==> config.mk <==
export PLATFORM = ihp-sg13g2
export DESIGN_NAME = event_toggle_generator
export DESIGN_NICKNAME = d
export VERILOG_FILES = /design/src/rtl/event_toggle_generator.sv
export SDC_FILE = /design/constraint.sdc
export NUM_CORES = 1
export LEC_CHECK = 0
export BUFFER_PORTS_ARGS = -buffer_cell sg13g2_buf_4
export CORE_AREA = 18 18 81 84
export CTS_CLUSTER_SIZE = 7
export DETAILED_ROUTE_END_ITERATION = 16
export DIE_AREA = 0 0 99 102
export GPL_ROUTABILITY_DRIVEN = 0
export PLACE_DENSITY_LB_ADDON = 0.15
export SLEW_MARGIN = 20
export SYNTH_ARGS = -nofsm -noshare
export SYNTH_HDL_FRONTEND = slang
export SYNTH_SLANG_ARGS = --single-unit
==> constraint.sdc <==
create_clock -name clk -period 2.5 [get_ports clk]
set_input_delay 0.5 -clock clk [delete_from_list [all_inputs] [get_ports clk]]
set_output_delay 0.5 -clock clk [all_outputs]
set_load 0.1 [all_outputs]
==> src/rtl/event_toggle_generator.sv <==
// Encodes single-cycle event requests as spaced transitions on o_Data, queueing bursts in a saturating counter.
// Optional pulse encoding (high/low for HOLD_CYCLES each) is built when EVENT_TOGGLE_GEN_PULSE_MODE_EN is defined.
module event_toggle_generator #(
    parameter int HOLD_CYCLES = 4,
    parameter int PEND_W      = 4
) (
    input  logic              clk,
    input  logic              reset,
    input  logic              i_Event,
    input  logic              i_Clear,
    output logic              o_Data,
    output logic              o_Busy,
    output logic [PEND_W-1:0] o_Pending,
    output logic              o_Overflow
);

    localparam int TW = (HOLD_CYCLES > 1) ? $clog2(HOLD_CYCLES) : 1;
    localparam logic [TW-1:0]     TIMER_LOAD = TW'(HOLD_CYCLES - 1);
    localparam logic [TW-1:0]     TIMER_ZERO = TW'(0);
    localparam logic [TW-1:0]     TIMER_ONE  = TW'(1);
    localparam logic [PEND_W-1:0] PEND_MAX   = {PEND_W{1'b1}};
    localparam logic [PEND_W-1:0] PEND_ZERO  = {PEND_W{1'b0}};
    localparam logic [PEND_W-1:0] PEND_ONE   = PEND_W'(1);

`ifdef EVENT_TOGGLE_GEN_PULSE_MODE_EN
    typedef enum logic [1:0] {
        ST_IDLE = 2'd0,
        ST_HIGH = 2'd1,
        ST_LOW  = 2'd2
    } state_t;
`else
    typedef enum logic {
        ST_IDLE = 1'b0,
        ST_HOLD = 1'b1
    } state_t;
`endif

    state_t            state_r, state_s;
    logic [TW-1:0]     timer_r, timer_s;
    logic [PEND_W-1:0] pend_r, pend_s;
    logic              data_r, data_s;
    logic              ovf_r, ovf_s;
    logic              busy_r, busy_s;
    logic              slot_s;
    logic              demand_s;
    logic              issue_s;
    logic              consume_s;

    // Encoder FSM: decides when an issue slot is open and what o_Data/timer do next.
    always_comb begin
        state_s  = state_r;
        timer_s  = timer_r;
        data_s   = data_r;
        slot_s   = 1'b0;
        // A clear flushes the queue and also suppresses any issue this cycle.
        demand_s = ~i_Clear & (i_Event | (pend_r != PEND_ZERO));
`ifdef EVENT_TOGGLE_GEN_PULSE_MODE_EN
        case (state_r)
            ST_IDLE: slot_s = 1'b1;
            ST_HIGH: begin
                if (timer_r == TIMER_ZERO) begin
                    state_s = ST_LOW;
                    data_s  = 1'b0;
                    timer_s = TIMER_LOAD;
                end else begin
                    timer_s = timer_r - TIMER_ONE;
                end
            end
            ST_LOW: begin
                if (timer_r == TIMER_ZERO) begin
                    slot_s = 1'b1;
                end else begin
                    timer_s = timer_r - TIMER_ONE;
                end
            end
            default: begin
                state_s = ST_IDLE;
                data_s  = 1'b0;
                timer_s = TIMER_ZERO;
            end
        endcase
        issue_s = slot_s & demand_s;
        if (issue_s) begin
            state_s = ST_HIGH;
            data_s  = 1'b1;
            timer_s = TIMER_LOAD;
        end else if (slot_s) begin
            state_s = ST_IDLE;
        end else begin
            state_s = state_s;
        end
`else
        case (state_r)
            ST_IDLE: slot_s = 1'b1;
            ST_HOLD: begin
                if (timer_r == TIMER_ZERO) begin
                    slot_s = 1'b1;
                end else begin
                    timer_s = timer_r - TIMER_ONE;
                end
            end
            default: begin
                state_s = ST_IDLE;
                timer_s = TIMER_ZERO;
            end
        endcase
        issue_s = slot_s & demand_s;
        if (issue_s) begin
            state_s = ST_HOLD;
            data_s  = ~data_r;
            timer_s = TIMER_LOAD;
        end else if (slot_s) begin
            state_s = ST_IDLE;
        end else begin
            state_s = state_s;
        end
`endif
    end

    // Pending queue: an issue drains a queued event first, a same-cycle request then refills it.
    always_comb begin
        pend_s    = pend_r;
        ovf_s     = 1'b0;
        consume_s = issue_s & (pend_r != PEND_ZERO);
        if (i_Clear) begin
            pend_s = PEND_ZERO;
        end else if (issue_s) begin
            if (consume_s && !i_Event) begin
                pend_s = pend_r - PEND_ONE;
            end else begin
                pend_s = pend_r;
            end
        end else if (i_Event) begin
            if (pend_r == PEND_MAX) begin
                ovf_s = 1'b1;
            end else begin
                pend_s = pend_r + PEND_ONE;
            end
        end else begin
            pend_s = pend_r;
        end
        busy_s = (state_s != ST_IDLE) | (pend_s != PEND_ZERO);
    end

    // State and output registers.
    always_ff @(posedge clk or posedge reset) begin
        if (reset) begin
            state_r <= ST_IDLE;
            timer_r <= TIMER_ZERO;
            pend_r  <= PEND_ZERO;
            data_r  <= 1'b0;
            ovf_r   <= 1'b0;
            busy_r  <= 1'b0;
        end else begin
            state_r <= state_s;
            timer_r <= timer_s;
            pend_r  <= pend_s;
            data_r  <= data_s;
            ovf_r   <= ovf_s;
            busy_r  <= busy_s;
        end
    end

    assign o_Data     = data_r;
    assign o_Busy     = busy_r;
    assign o_Pending  = pend_r;
    assign o_Overflow = ovf_r;

endmodule

# [Yosys cells after proc, flatten, opt, wreduce, memory -nomap -nowiden]
# Cells that the tools add are included.
[totals] inputBits=4 word_cells=42 out_inout_bits=7 reg_bits=10
[op_classes] n_eq_ne=2 mux=16 add_sub_neg=3 n_bitwise=8 reduce_logical=7
[op_table] op="$mux W4" n=5
[op_table] op="$reduce_bool A4 Y1" n=2
[op_table] op="$mux W1" n=7
[op_table] op="$mux W2" n=3
[op_table] op="$add A4 B1 Y4 const B" n=1
[op_table] op="$eq A4 B4 Y1 const B" n=1
[op_table] op="$sub A4 B1 Y4 const B" n=1
[op_table] op="$and A1 B1 Y1" n=3
[op_table] op="$not A1 Y1" n=3
[op_table] op="$logic_not A2 Y1" n=1
[op_table] op="$ne A2 B2 Y1 const B" n=1
[op_table] op="$or A1 B1 Y1" n=2
[op_table] op="$pmux W1 S2" n=1
[op_table] op="$reduce_and A2 Y1" n=1
[op_table] op="$reduce_bool A2 Y1" n=1
[op_table] op="$sub A2 B1 Y2 const B" n=1
[op_table] op="$logic_and A1 B1 Y1" n=1
[op_table] op="$logic_not A1 Y1" n=1

# [Longest topological paths before layout]
# Gate-level depths: netlist of run 1.
[logic_depth] word_depth=11 mapped_depth=5 depth_no_buf=4

# [Least setup slack after synthesis of run 1]
# No wires, ideal clock.
[synth_path] path_type="reg-to-reg" from="register pend_r[0], in the netlist o_Pending[0]" to="register pend_r[3], in the netlist o_Pending[3]" setup_time_ns=0.139 setup_slack_ns=1.314 t_arrival_ns=1.047 path_stages_with_launch=5 t_required_ns=2.361 period_less_slack_ns=1.186 path_buffers=0 cell_sequence="dfrbpq_1 o21ai_1 nor2_1 nand4_1 a221oi_1"
[synth_via] elab_chain_cells=9 word_cells_on_any_way=14 cone_classes="add/sub (2); eq/ne (1); mux (5); bitwise (4); reduce/logical (2)"
[synth_lines] element="from (decl)" line="40" text="logic [PEND_W-1:0] pend_r, pend_s;"
[synth_lines] element="from (signal assigned)" line="157" text="pend_r <= pend_s;"
[synth_lines] element="$reduce_bool A4 Y1" line="56, 124"
[synth_lines] element="$or A1 B1 Y1" line="56" text="demand_s = ~i_Clear & (i_Event | (pend_r != PEND_ZERO));"
[synth_lines] element="$and A1 B1 Y1" line="56"
[synth_lines] element="$and A1 B1 Y1" line="107" text="issue_s = slot_s & demand_s;"
[synth_lines] element="$and A1 B1 Y1" line="124" text="consume_s = issue_s & (pend_r != PEND_ZERO);"
[synth_lines] element="$logic_and A1 B1 Y1" line="128" text="if (consume_s && !i_Event) begin"
[synth_lines] element="$mux W4" line="128"
[synth_lines] element="$mux W4 *" line="127" text="end else if (issue_s) begin"
[synth_lines] element="$mux W4 *" line="125" text="if (i_Clear) begin"
[synth_lines] element="named net pend_s[3]" line="40"
# Mark *: on every way through the listed nets, which the timed path passes. The rest lies on a longest branch.
# A chain may end at the register's enable or synchronous reset.

# [Worst setup path in the final report of run 1]
[layout_path] from="register timer_r[0]" to="register pend_r[0], in the netlist o_Pending[0]"
[layout_via] elab_chain_cells=9
[layout_lines] element="from (decl)" line="39" text="logic [TW-1:0] timer_r, timer_s;"
[layout_lines] element="from (signal assigned)" line="156" text="timer_r <= timer_s;"
[layout_lines] element="$logic_not A2 Y1 *" line="96" text="if (timer_r == TIMER_ZERO) begin"
[layout_lines] element="$mux W1 *" line="96"
[layout_lines] element="$pmux W1 S2 *" line="93" text="case (state_r)"
[layout_lines] element="$and A1 B1 Y1 *" line="107"
[layout_lines] element="$and A1 B1 Y1" line="124"
[layout_lines] element="$logic_and A1 B1 Y1" line="128"
[layout_lines] element="$mux W4" line="128"
[layout_lines] element="$mux W4 *" line="127"
[layout_lines] element="$mux W4 *" line="125"
[layout_lines] element="named net pend_s[0]" line="40"
# Marks and branches as above.

==> results.txt, run 1 <==
----------------------------------------------------
[Outcome]
  Result of the run ... finished clean

[Flow run]
  Max_cap viols ... 0

[Final layout]
  Multi-input logic area ... 464 sq um
  Filler Cell Count ... 290
  Share of cells above drive strength 1 ... 17.9%
  Fin nets ... 83
  Number of antenna repair diodes ... 0
  Register cell area after layout ... 441 sq um
  Area growth from synthesis to layout ... 18.3%

[Floorplan]
  Vertical die dimension ... 102 um
  Number of cell rows ... 17
  Horiz. Die Dim ... 99 um
  Die Outline Area ... 0.0101 sq mm
  Starting density of the core ... 24.3%
  Count of boundary I/O pins ... 11
  N_taps ... 0
  Core region area ... 0.00401 sq mm

[Critical path]
  FF-to-FF Start ... timer_r[0]
  Data required, critical path ... 2.54 ns
  Slowest CP cell ... sg13g2_o21ai_1
  Crit start category ... flop
  Crit path launch ... timer_r[0]
  Maximum fanout along the worst path ... 6
  Endpoint of the worst register-to-register path ... o_Pending[0]
  Arrival time of data at the critical path endpoint ... 1.22 ns
  Worst setup slack for register-to-register paths ... 1.33 ns
  Dominant cell type by count on the critical path ... sg13g2_o21ai_1
  Worst-path cell chain ... o21ai_1 > buf_1 > a221oi_1 > o21ai_1 > and4_1
  Max stage delay on crit path ... 0.28 ns
  Worst Reg2Reg Path Length in Cells ... 5
  Worst setup path end ... o_Pending[0]
  Classification of the worst setup path ... flop to flop
  Worst Setup End Kind ... flop

[Detailed routing]
  Detailed Routing Iterations Pass 1 ... 4
  Routed wire length ... 1.84 mm
  Drt wl/cell ... 23.6 um
  DR vias ... 510
  DRC ... 0
  Iteration-0 DRC count of the detailed router ... 19
  Number of nets still failing antenna checks after routing ... 0
  Via count normalized by instance count ... 6.54

[Placed design]
  DP Wirelength ... 1.45 mm
  Count of input and output buffers ... 10

[STA]
  Fmax achieved ... 851 MHz
  Number of hold violations in the final report ... 0
  Ratio of final minimum period to clock period ... 47.0%
  Post-Route Skew ... 0.000644 ns
  Pin slew with the least headroom to its limit ... 0.306 ns
  Unrepaired setup endpoints after global routing ... no
  Max transition margin ... 87.8%
  Tmin final ... 1.17 ns
  Pins over their fanout limit ... 0
  Final Slew Violations ... 0
  Final count of negative-setup-slack endpoints ... 0
  Tightest hold margin ... 0.290 ns
  Setup Total Neg Slack ... 0 ns

[Clocking]
  Clock edge transition at the registers on the reported setup and hold paths ... 0.05 ns
  Total of cells resized after clock tree synthesis ... 0
  TritonCTS clock tree ... done
  Number of buffers inserted during clock tree synthesis ... 3
  Number of buffers inserted by hold repair at cts ... 0
  Number of buffers between clock root and the deepest sink ... 2
  CTS Root Buffer Type ... sg13g2_buf_2
  Number of buffers inserted by post-CTS setup repair ... 0
  H-tree lvl count ... 1
  Sink Count ... 9
  Latest clock arrival within the worst-skew pair ... 0.16 ns

[Pwr]
  Maximum vdd ir drop ... 1410 uV
  Leak ... 180 nW
  Power density over the cells ... 522 mW/mm^2

[Synthesis]
  Dominant cell by count in the synthesized netlist ... sg13g2_dfrbpq_1
  Post-Syn Instances ... 62
  Cell accounting for the most synthesized area ... sg13g2_dfrbpq_1
  Number of warnings issued by yosys ... 1
  Predominant post-synthesis flop cell ... sg13g2_dfrbpq_1
  Top cells by area in the synthesized netlist ... sg13g2_dfrbpq_1 45%, sg13g2_nor4_1 5.6%, sg13g2_o21ai_1 4.7%
  Fraction of the yosys area taken by sequential cells ... 45.3%
  Syn Nets ... 66
  Register bit total from synthesis ... 9
  Number of unique standard cell types used by synthesis ... 20
  Share of Yosys cell area claimed by the top area cell type ... 45.3%
  Top cells by count, synth ... 9 x sg13g2_dfrbpq_1, 7 x sg13g2_inv_1, 5 x sg13g2_nor4_1, 5 x sg13g2_o21ai_1
  Total standard cell area after synthesis ... 973 sq um
  Post-synthesis average cell area ... 15.7 sq um

[Global routing]
  Total routing usage reported by global routing ... 2.72%
  Antenna violations before repair ... 0
  Via count of the first global-routing pass ... 505
  Maximum number of pins on one net before global-route repair ... 9
  Grt total ovfl ... 0
  Wire length of the first global-routing pass ... 3.00 mm

[Hold path]
  Type of the most critical hold path ... flop to flop

----------------------------------------------------
final cells by class:
cell class	count	area share (%)
Clock buffer	3	2.37
Timing Repair Buffer	14	15.1
Multi-Input combinational cell	44	40.4
Clock inverter	1	0.473
Sequential cell	9	38.3
Inverter	7	3.31
cells by family (layout without fill, tap and decap cells):
| logic type | count (synthesis) | in the layout | share of synthesized area [%] |
|---|---|---|---|
| simple gates | 32 | 32 | 34.3 |
| compound gates | 10 | 10 | 10.4 |
| flops | 9 | 9 | 45.3 |
| buf+inv | 9 | 25 | 6.90 |
| xor+xnor | 2 | 2 | 2.99 |
metrics by stage:
stage                     std cells  cell area (sq um)  utilization, %  setup WS [ns]  total power (W)
final                            78               1150            28.7           1.33         0.000601
after detailed placement         74               1120            27.9           1.22         0.000550
after CTS                        78               1150            28.7           1.33         0.000604
after global placement           74               1120            27.9           1.23         0.000555
after floorplan                  62                973               -           1.31         0.000489
after global routing             78               1150            28.7           1.23         0.000634
cell usage in the layout, fill, tap and decap left out, drive strengths merged:
cell type  count
a221oi         2
nor2b          2
buf           17
o21ai          5
nor3           4
nand4          1
or4            1
a21oi          3
or3            2
nand3          3
and3           3
nor2           2
xnor2          2
and4           1
nand2          3
dfrbpq         9
nor4           6
and2           4
inv            8
registers in the layout (all words and copies together), names as in the netlist:
signal / count
o_Data: 1
o_Overflow: 1
o_Pending: 4
state_r: 1
timer_r: 2
worst min-delay path by stage:
| stage | start | endpoint | slack (ns) | cells past startpoint |
|---|---|---|---|---|
| 3_3_place_gp | o_Data | o_Data | 0.28 | 1 |
| 4_1_cts | o_Data | o_Data | 0.30 | 1 |
| 6_report | o_Data | o_Data | 0.29 | 1 |
| 2_1_floorplan | timer_r[1] | timer_r[1] | 0.30 | 2 |
| 5_1_grt | o_Data | o_Data | 0.31 | 1 |
| 3_5_place_dp | o_Data | o_Data | 0.28 | 1 |
critical path, delay by kind of cell, from the launching register on:
family	cells	cell delay, ns
flops	1	0.21
buf+inv	1	0.20
simple gates	1	0.16
compound gates	3	0.50
routing by layer:
layer   wire length, um  global-route usage [%]
Metal3              748                    3.60
Metal2             1050                    7.71
Metal4               38                       0
Metal5                0                       0
power by group:
part	internal [W]	switching, W
registers	0.000256	0.0000325
logic	0.0000858	0.000171
clock network	0.0000250	0.0000302
No activity file was read; power rests on OpenSTA's default activity.
==> run 2: changes to the inputs <==
clock period = 1.23 ns   (was 2.5 ns; I/O delays follow)
==> results.txt, run 2 (synthesized netlist as in run 1, its figures left out) <==
----------------------------------------------------
[Outcome]
  Result of the run ... finished clean

[Final layout]
  Fin nets ... 87
  Leading cell types in the layout, fill and taps excluded ... 10 x sg13g2_buf_4, 9 x sg13g2_dfrbpq_1, 8 x sg13g2_inv_1
  Share of cells above drive strength 1 ... 18.3%
  Number of flip-flops under the largest register name ... 4
  Multi-input logic area ... 464 sq um
  Area growth from synthesis to layout ... 21.5%
  Most common cell after layout, fill and taps aside ... sg13g2_buf_4
  Register cell area after layout ... 441 sq um
  Core Util, Final ... 29.5%
  Filler Cell Count ... 283
  Number of antenna repair diodes ... 0

[STA]
  Tmin final ... 1.02 ns
  Post-Route Skew ... 0.00182 ns
  Setup Total Neg Slack ... 0 ns
  Number of hold violations in the final report ... 0
  Final count of negative-setup-slack endpoints ... 0
  Fmax achieved ... 980 MHz
  Pin slew with the least headroom to its limit ... 0.245 ns
  Post-route worst setup slack ... 0.210 ns
  Unrepaired setup endpoints after global routing ... no
  Ratio of final minimum period to clock period ... 83.0%
  Max transition margin ... 90.2%
  Final Slew Violations ... 0
  Pins over their fanout limit ... 0

[Clocking]
  CTS Root Buffer Type ... sg13g2_buf_2
  Number of buffers between clock root and the deepest sink ... 2
  H-tree lvl count ... 1
  TritonCTS clock tree ... done
  Total of cells resized after clock tree synthesis ... 0
  Latest clock arrival within the worst-skew pair ... 0.16 ns
  Number of buffers inserted by post-CTS setup repair ... 0
  Clock edge transition at the registers on the reported setup and hold paths ... 0.06 ns
  Number of buffers inserted by hold repair at cts ... 0
  Number of buffers inserted during clock tree synthesis ... 3
  Sink Count ... 9

[Floorplan]
  Vertical die dimension ... 102 um
  Horiz. Die Dim ... 99 um
  Die Outline Area ... 0.0101 sq mm
  Core region area ... 0.00401 sq mm
  Starting density of the core ... 24.3%
  N_taps ... 0
  Count of boundary I/O pins ... 11
  Number of cell rows ... 17

[Global routing]
  Wire length of the first global-routing pass ... 3.25 mm
  Antenna violations before repair ... 0
  Maximum number of pins on one net before global-route repair ... 9
  Via count of the first global-routing pass ... 542
  Total routing usage reported by global routing ... 2.91%
  Grt total ovfl ... 0

[Detailed routing]
  Routed wire length ... 1.95 mm
  Uppermost layer routed ... Metal4
  Iteration-0 DRC count of the detailed router ... 39
  Routed wl Metal4 ... 37 um
  DR vias ... 557
  Via count normalized by instance count ... 6.79
  Metal3 Routed Length ... 858 um
  Metal2 wire length ... 1.06 mm
  Detailed Routing Iterations Pass 1 ... 4
  Number of nets still failing antenna checks after routing ... 0
  Drt wl/cell ... 23.8 um
  DRC ... 0

[Critical path]
  Data required, critical path ... 0.98 ns
  Arrival time of data at the critical path endpoint ... 0.77 ns
  Endpoint of the worst register-to-register path ... o_Pending[3]
  Maximum fanout along the worst path ... 5
  Worst setup slack for register-to-register paths ... 0.23 ns
  Worst Reg2Reg Path Length in Cells ... 4
  Crit start category ... flop
  FF-to-FF Start ... o_Pending[0]
  Classification of the worst setup path ... flop to output pin
  Worst Setup End Kind ... output pin

[Hold path]
  Hold Crit Endpoint ... o_Pending[3]
  Critical hold path startpoint ... i_Clear
  Type of the most critical hold path ... input port to flop
  Instance count along the most critical hold path ... 2

[Placed design]
  Count of input and output buffers ... 10
  DP Wirelength ... 1.49 mm
  DP Worst Slack ... 0.159 ns

[Flow run]
  Max_cap viols ... 0

[Pwr]
  Power density over the cells ... 1070 mW/mm^2
  Leak ... 180 nW
  Maximum vdd ir drop ... 3600 uV
  Total power ... 0.00126 W

----------------------------------------------------
==> run 2: changes by cell type in the layout (fill, tap and decap cells not counted) <==
cell,delta
sg13g2_buf_1,+3
sg13g2_buf_2,+1
==> run 2: critical path: stages, from the launching register on <==
cell             delay (ns)
sg13g2_dfrbpq_1        0.25
sg13g2_buf_1           0.16
sg13g2_buf_4           0.20
==> run 2: layer usage <==
layer   global-route usage, %  vias to the layer above
Metal1                      -                      272
Metal5                      0                        -
Metal3                   4.35                       14
Metal2                   7.62                      271
Metal4                      0                        0
==> run 2: how the worst max path moves through the flow <==
| stage | startpoint | end | slack [ns] |
|---|---|---|---|
| 2_1_floorplan | o_Pending[0] | o_Pending[3] | 0.04 |
| 3_3_place_gp | i_Clear | o_Pending[1] | 0.14 |
| 4_1_cts | timer_r[1] | o_Pending[2] | 0.13 |
| 5_1_grt | o_Pending[0] | o_Pending[3] | 0.12 |
| 6_report | o_Pending[1] | o_Pending[1] | 0.21 |
| 3_5_place_dp | i_Clear | o_Pending[1] | 0.16 |
==> run 2: through the flow <==
step	hold slack (ns)	std cells	area (sq um)
after detailed placement	0.281	75	1120
after CTS	0.248	79	1160
after global routing	0.242	82	1180
after global placement	0.275	75	1120
after floorplan	0.299	62	973
final	0.251	82	1180
==> run 2: final cells by class <==
cell class	instances	share of cell area, %
multi-input combinational	44	39.3
clock buffer	3	2.30
clock inverter	1	0.461
sequential	9	37.3
timing repair buffer	18	17.4
inverter	7	3.23
==> run 2: where the power goes <==
group / switching, W / total, W / internal (W)
combinational: 0.000359 / 0.000561 / 0.000202
sequential: 0.0000671 / 0.000587 / 0.000520
clock: 0.0000646 / 0.000116 / 0.0000509
==> run 3: changes to the inputs <==
clock period = 0.85 ns   (was 1.23 ns; I/O delays follow)
==> results.txt, run 3 (synthesized netlist as in run 1, its figures left out) <==
----------------------------------------------------
[Floorplan]
  Horiz. Die Dim ... 99 um
  N_taps ... 0
  Core region area ... 0.00401 sq mm
  Starting density of the core ... 24.3%
  Vertical die dimension ... 102 um
  Count of boundary I/O pins ... 11
  Number of cell rows ... 17
  Die Outline Area ... 0.0101 sq mm

[STA]
  Fmax achieved ... 1110 MHz
  Unrepaired setup endpoints after global routing ... yes
  Final Slew Violations ... 0
  Ratio of final minimum period to clock period ... 106%
  Pins over their fanout limit ... 0
  Post-route worst setup slack ... -0.0529 ns
  Tmin final ... 0.903 ns
  Setup Total Neg Slack ... -0.126 ns
  Number of hold violations in the final report ... 0
  Max transition margin ... 92.0%
  Final count of negative-setup-slack endpoints ... 3
  Post-Route Skew ... 0.00219 ns
  Pin slew with the least headroom to its limit ... 0.202 ns

[Detailed routing]
  DRC ... 0
  Metal2 wire length ... 1.32 mm
  Detailed Routing Iterations Pass 1 ... 2
  Routed wire length ... 2.15 mm
  DR vias ... 573
  Drt wl/cell ... 20.1 um
  Routed wl Metal4 ... 18 um
  Metal3 Routed Length ... 813 um
  Iteration-0 DRC count of the detailed router ... 38
  Number of nets still failing antenna checks after routing ... 0
  Via count normalized by instance count ... 5.36

[Pwr]
  Internal portion of total power ... 0.00128 W
  Power share of the sequential group ... 41.4%
  Proportion of power drawn by combinational gates ... 50.9%
  Leak ... 165 nW
  Fraction of power spent switching nets ... 37.6%
  Power density over the cells ... 1440 mW/mm^2
  Maximum vdd ir drop ... 11000 uV
  Switching power ... 0.000771 W
  Clk network pwr share ... 7.8%

[Final layout]
  Number of flip-flops under the largest register name ... 4
  Number of antenna repair diodes ... 0
  Share of cells above drive strength 1 ... 30.8%
  Leading cell types in the layout, fill and taps excluded ... 25 x sg13g2_buf_1, 11 x sg13g2_buf_4, 10 x sg13g2_buf_2
  Most common cell after layout, fill and taps aside ... sg13g2_buf_1
  Final Instance Count excl. Fillers ... 107
  Fin nets ... 112
  Area growth from synthesis to layout ... 46.6%

[Global routing]
  Maximum number of pins on one net before global-route repair ... 9
  Antenna violations before repair ... 0
  Wire length of the first global-routing pass ... 3.37 mm
  Total routing usage reported by global routing ... 3.02%
  Grt total ovfl ... 0
  Via count of the first global-routing pass ... 571

[Critical path]
  Worst setup slack for register-to-register paths ... -0.05 ns
  Classification of the worst setup path ... flop to flop
  Arrival time of data at the critical path endpoint ... 0.94 ns
  FF-to-FF Start ... timer_r[0]
  Maximum fanout along the worst path ... 4
  Data required, critical path ... 0.89 ns
  Worst Setup End Kind ... flop
  Worst Reg2Reg Path Length in Cells ... 5
  Endpoint of the worst register-to-register path ... o_Pending[0]
  Crit start category ... flop

[Clocking]
  Clock edge transition at the registers on the reported setup and hold paths ... 0.05 ns
  Sink Count ... 9
  Number of buffers inserted during clock tree synthesis ... 3
  H-tree lvl count ... 1
  Number of buffers between clock root and the deepest sink ... 2
  CTS Root Buffer Type ... sg13g2_buf_2
  Latest clock arrival within the worst-skew pair ... 0.15 ns
  TritonCTS clock tree ... done

[Placed design]
  DP Wirelength ... 1.67 mm
  Count of input and output buffers ... 10
  Total instance count after detailed placement ... 95
  DP Worst Slack ... -0.0766 ns

[Hold path]
  Type of the most critical hold path ... input port to async pin

[Flow run]
  Max_cap viols ... 0

[Outcome]
  Violated checks ... setup timing
  Result of the run ... complete, but fails checks

----------------------------------------------------
==> run 3: changes by cell type in the layout (fill, tap and decap cells not counted), sizes merged <==
cell  delta
buf     +25
==> run 3: final cells by class <==
class                      count  area, sq um
timing repair buffer          43          405
clock buffer                   3         27.2
fill                         280         2580
inverter                       7         38.1
clock inverter                 1         5.44
sequential                     9          454
multi-input combinational     44          497
==> run 3: metrics by stage <==
stage | power (W) | area, sq um | utilization (%) | hold WS (ns)
2_1_floorplan | 0.00146 | 992 | - | 0.226
3_3_place_gp | 0.00180 | 1310 | 32.7 | 0.274
3_5_place_dp | 0.00180 | 1310 | 32.7 | 0.275
4_1_cts | 0.00202 | 1390 | 34.7 | 0.216
5_1_grt | 0.00216 | 1430 | 35.6 | 0.215
6_report | 0.00205 | 1430 | 35.6 | 0.218
==> run 3: metal layers <==
| layer | share of wire, % | vias to the layer above | GRT usage (%) |
|---|---|---|---|
| Metal4 | 0.84 | 0 | 0 |
| Metal2 | 61 | 247 | 8.60 |
| Metal5 | 0 | - | 0 |
| Metal3 | 38 | 6 | 3.98 |
| Metal1 | - | 320 | - |
==> run 3: power by group through the flow <==
| stage | registers, W | clock network, W | logic, W |
|---|---|---|---|
| floorplan | 0.00113 | 0 | 0.000330 |
| global placement | 0.000862 | 0 | 0.000937 |
| detailed placement | 0.000859 | 0 | 0.000936 |
| CTS | 0.000851 | 0.000166 | 0.00101 |
| global route | 0.000858 | 0.000183 | 0.00112 |
| finish | 0.000849 | 0.000159 | 0.00104 |
==> run 3: repair_timing <==
action,CTS,global route
endpoints found under the setup margin,4,9
setup buffers,6,4
gates resized for setup,4,2
pin swaps,9,5
cloned,0,0
hold buffers,0,0
==> run 3: worst max-delay path: stages (launching register included) <==
cell and delay [ns]:
sg13g2_dfrbpq_2 0.20, sg13g2_o21ai_1 0.13, sg13g2_buf_2 0.12, sg13g2_a221oi_1 0.08, sg13g2_o21ai_1 0.11, sg13g2_and4_1 0.15
==> run 3: worst max-delay path by stage <==
stage                    start      endpoint  slack [ns]
floorplan              state_r  o_Pending[0]       -0.10
global route        timer_r[1]  o_Pending[2]       -0.11
finish              timer_r[0]  o_Pending[0]       -0.05
detailed placement     i_Clear  o_Pending[0]       -0.08
CTS                 timer_r[1]  o_Pending[0]       -0.06
global placement       i_Clear  o_Pending[0]        -0.1
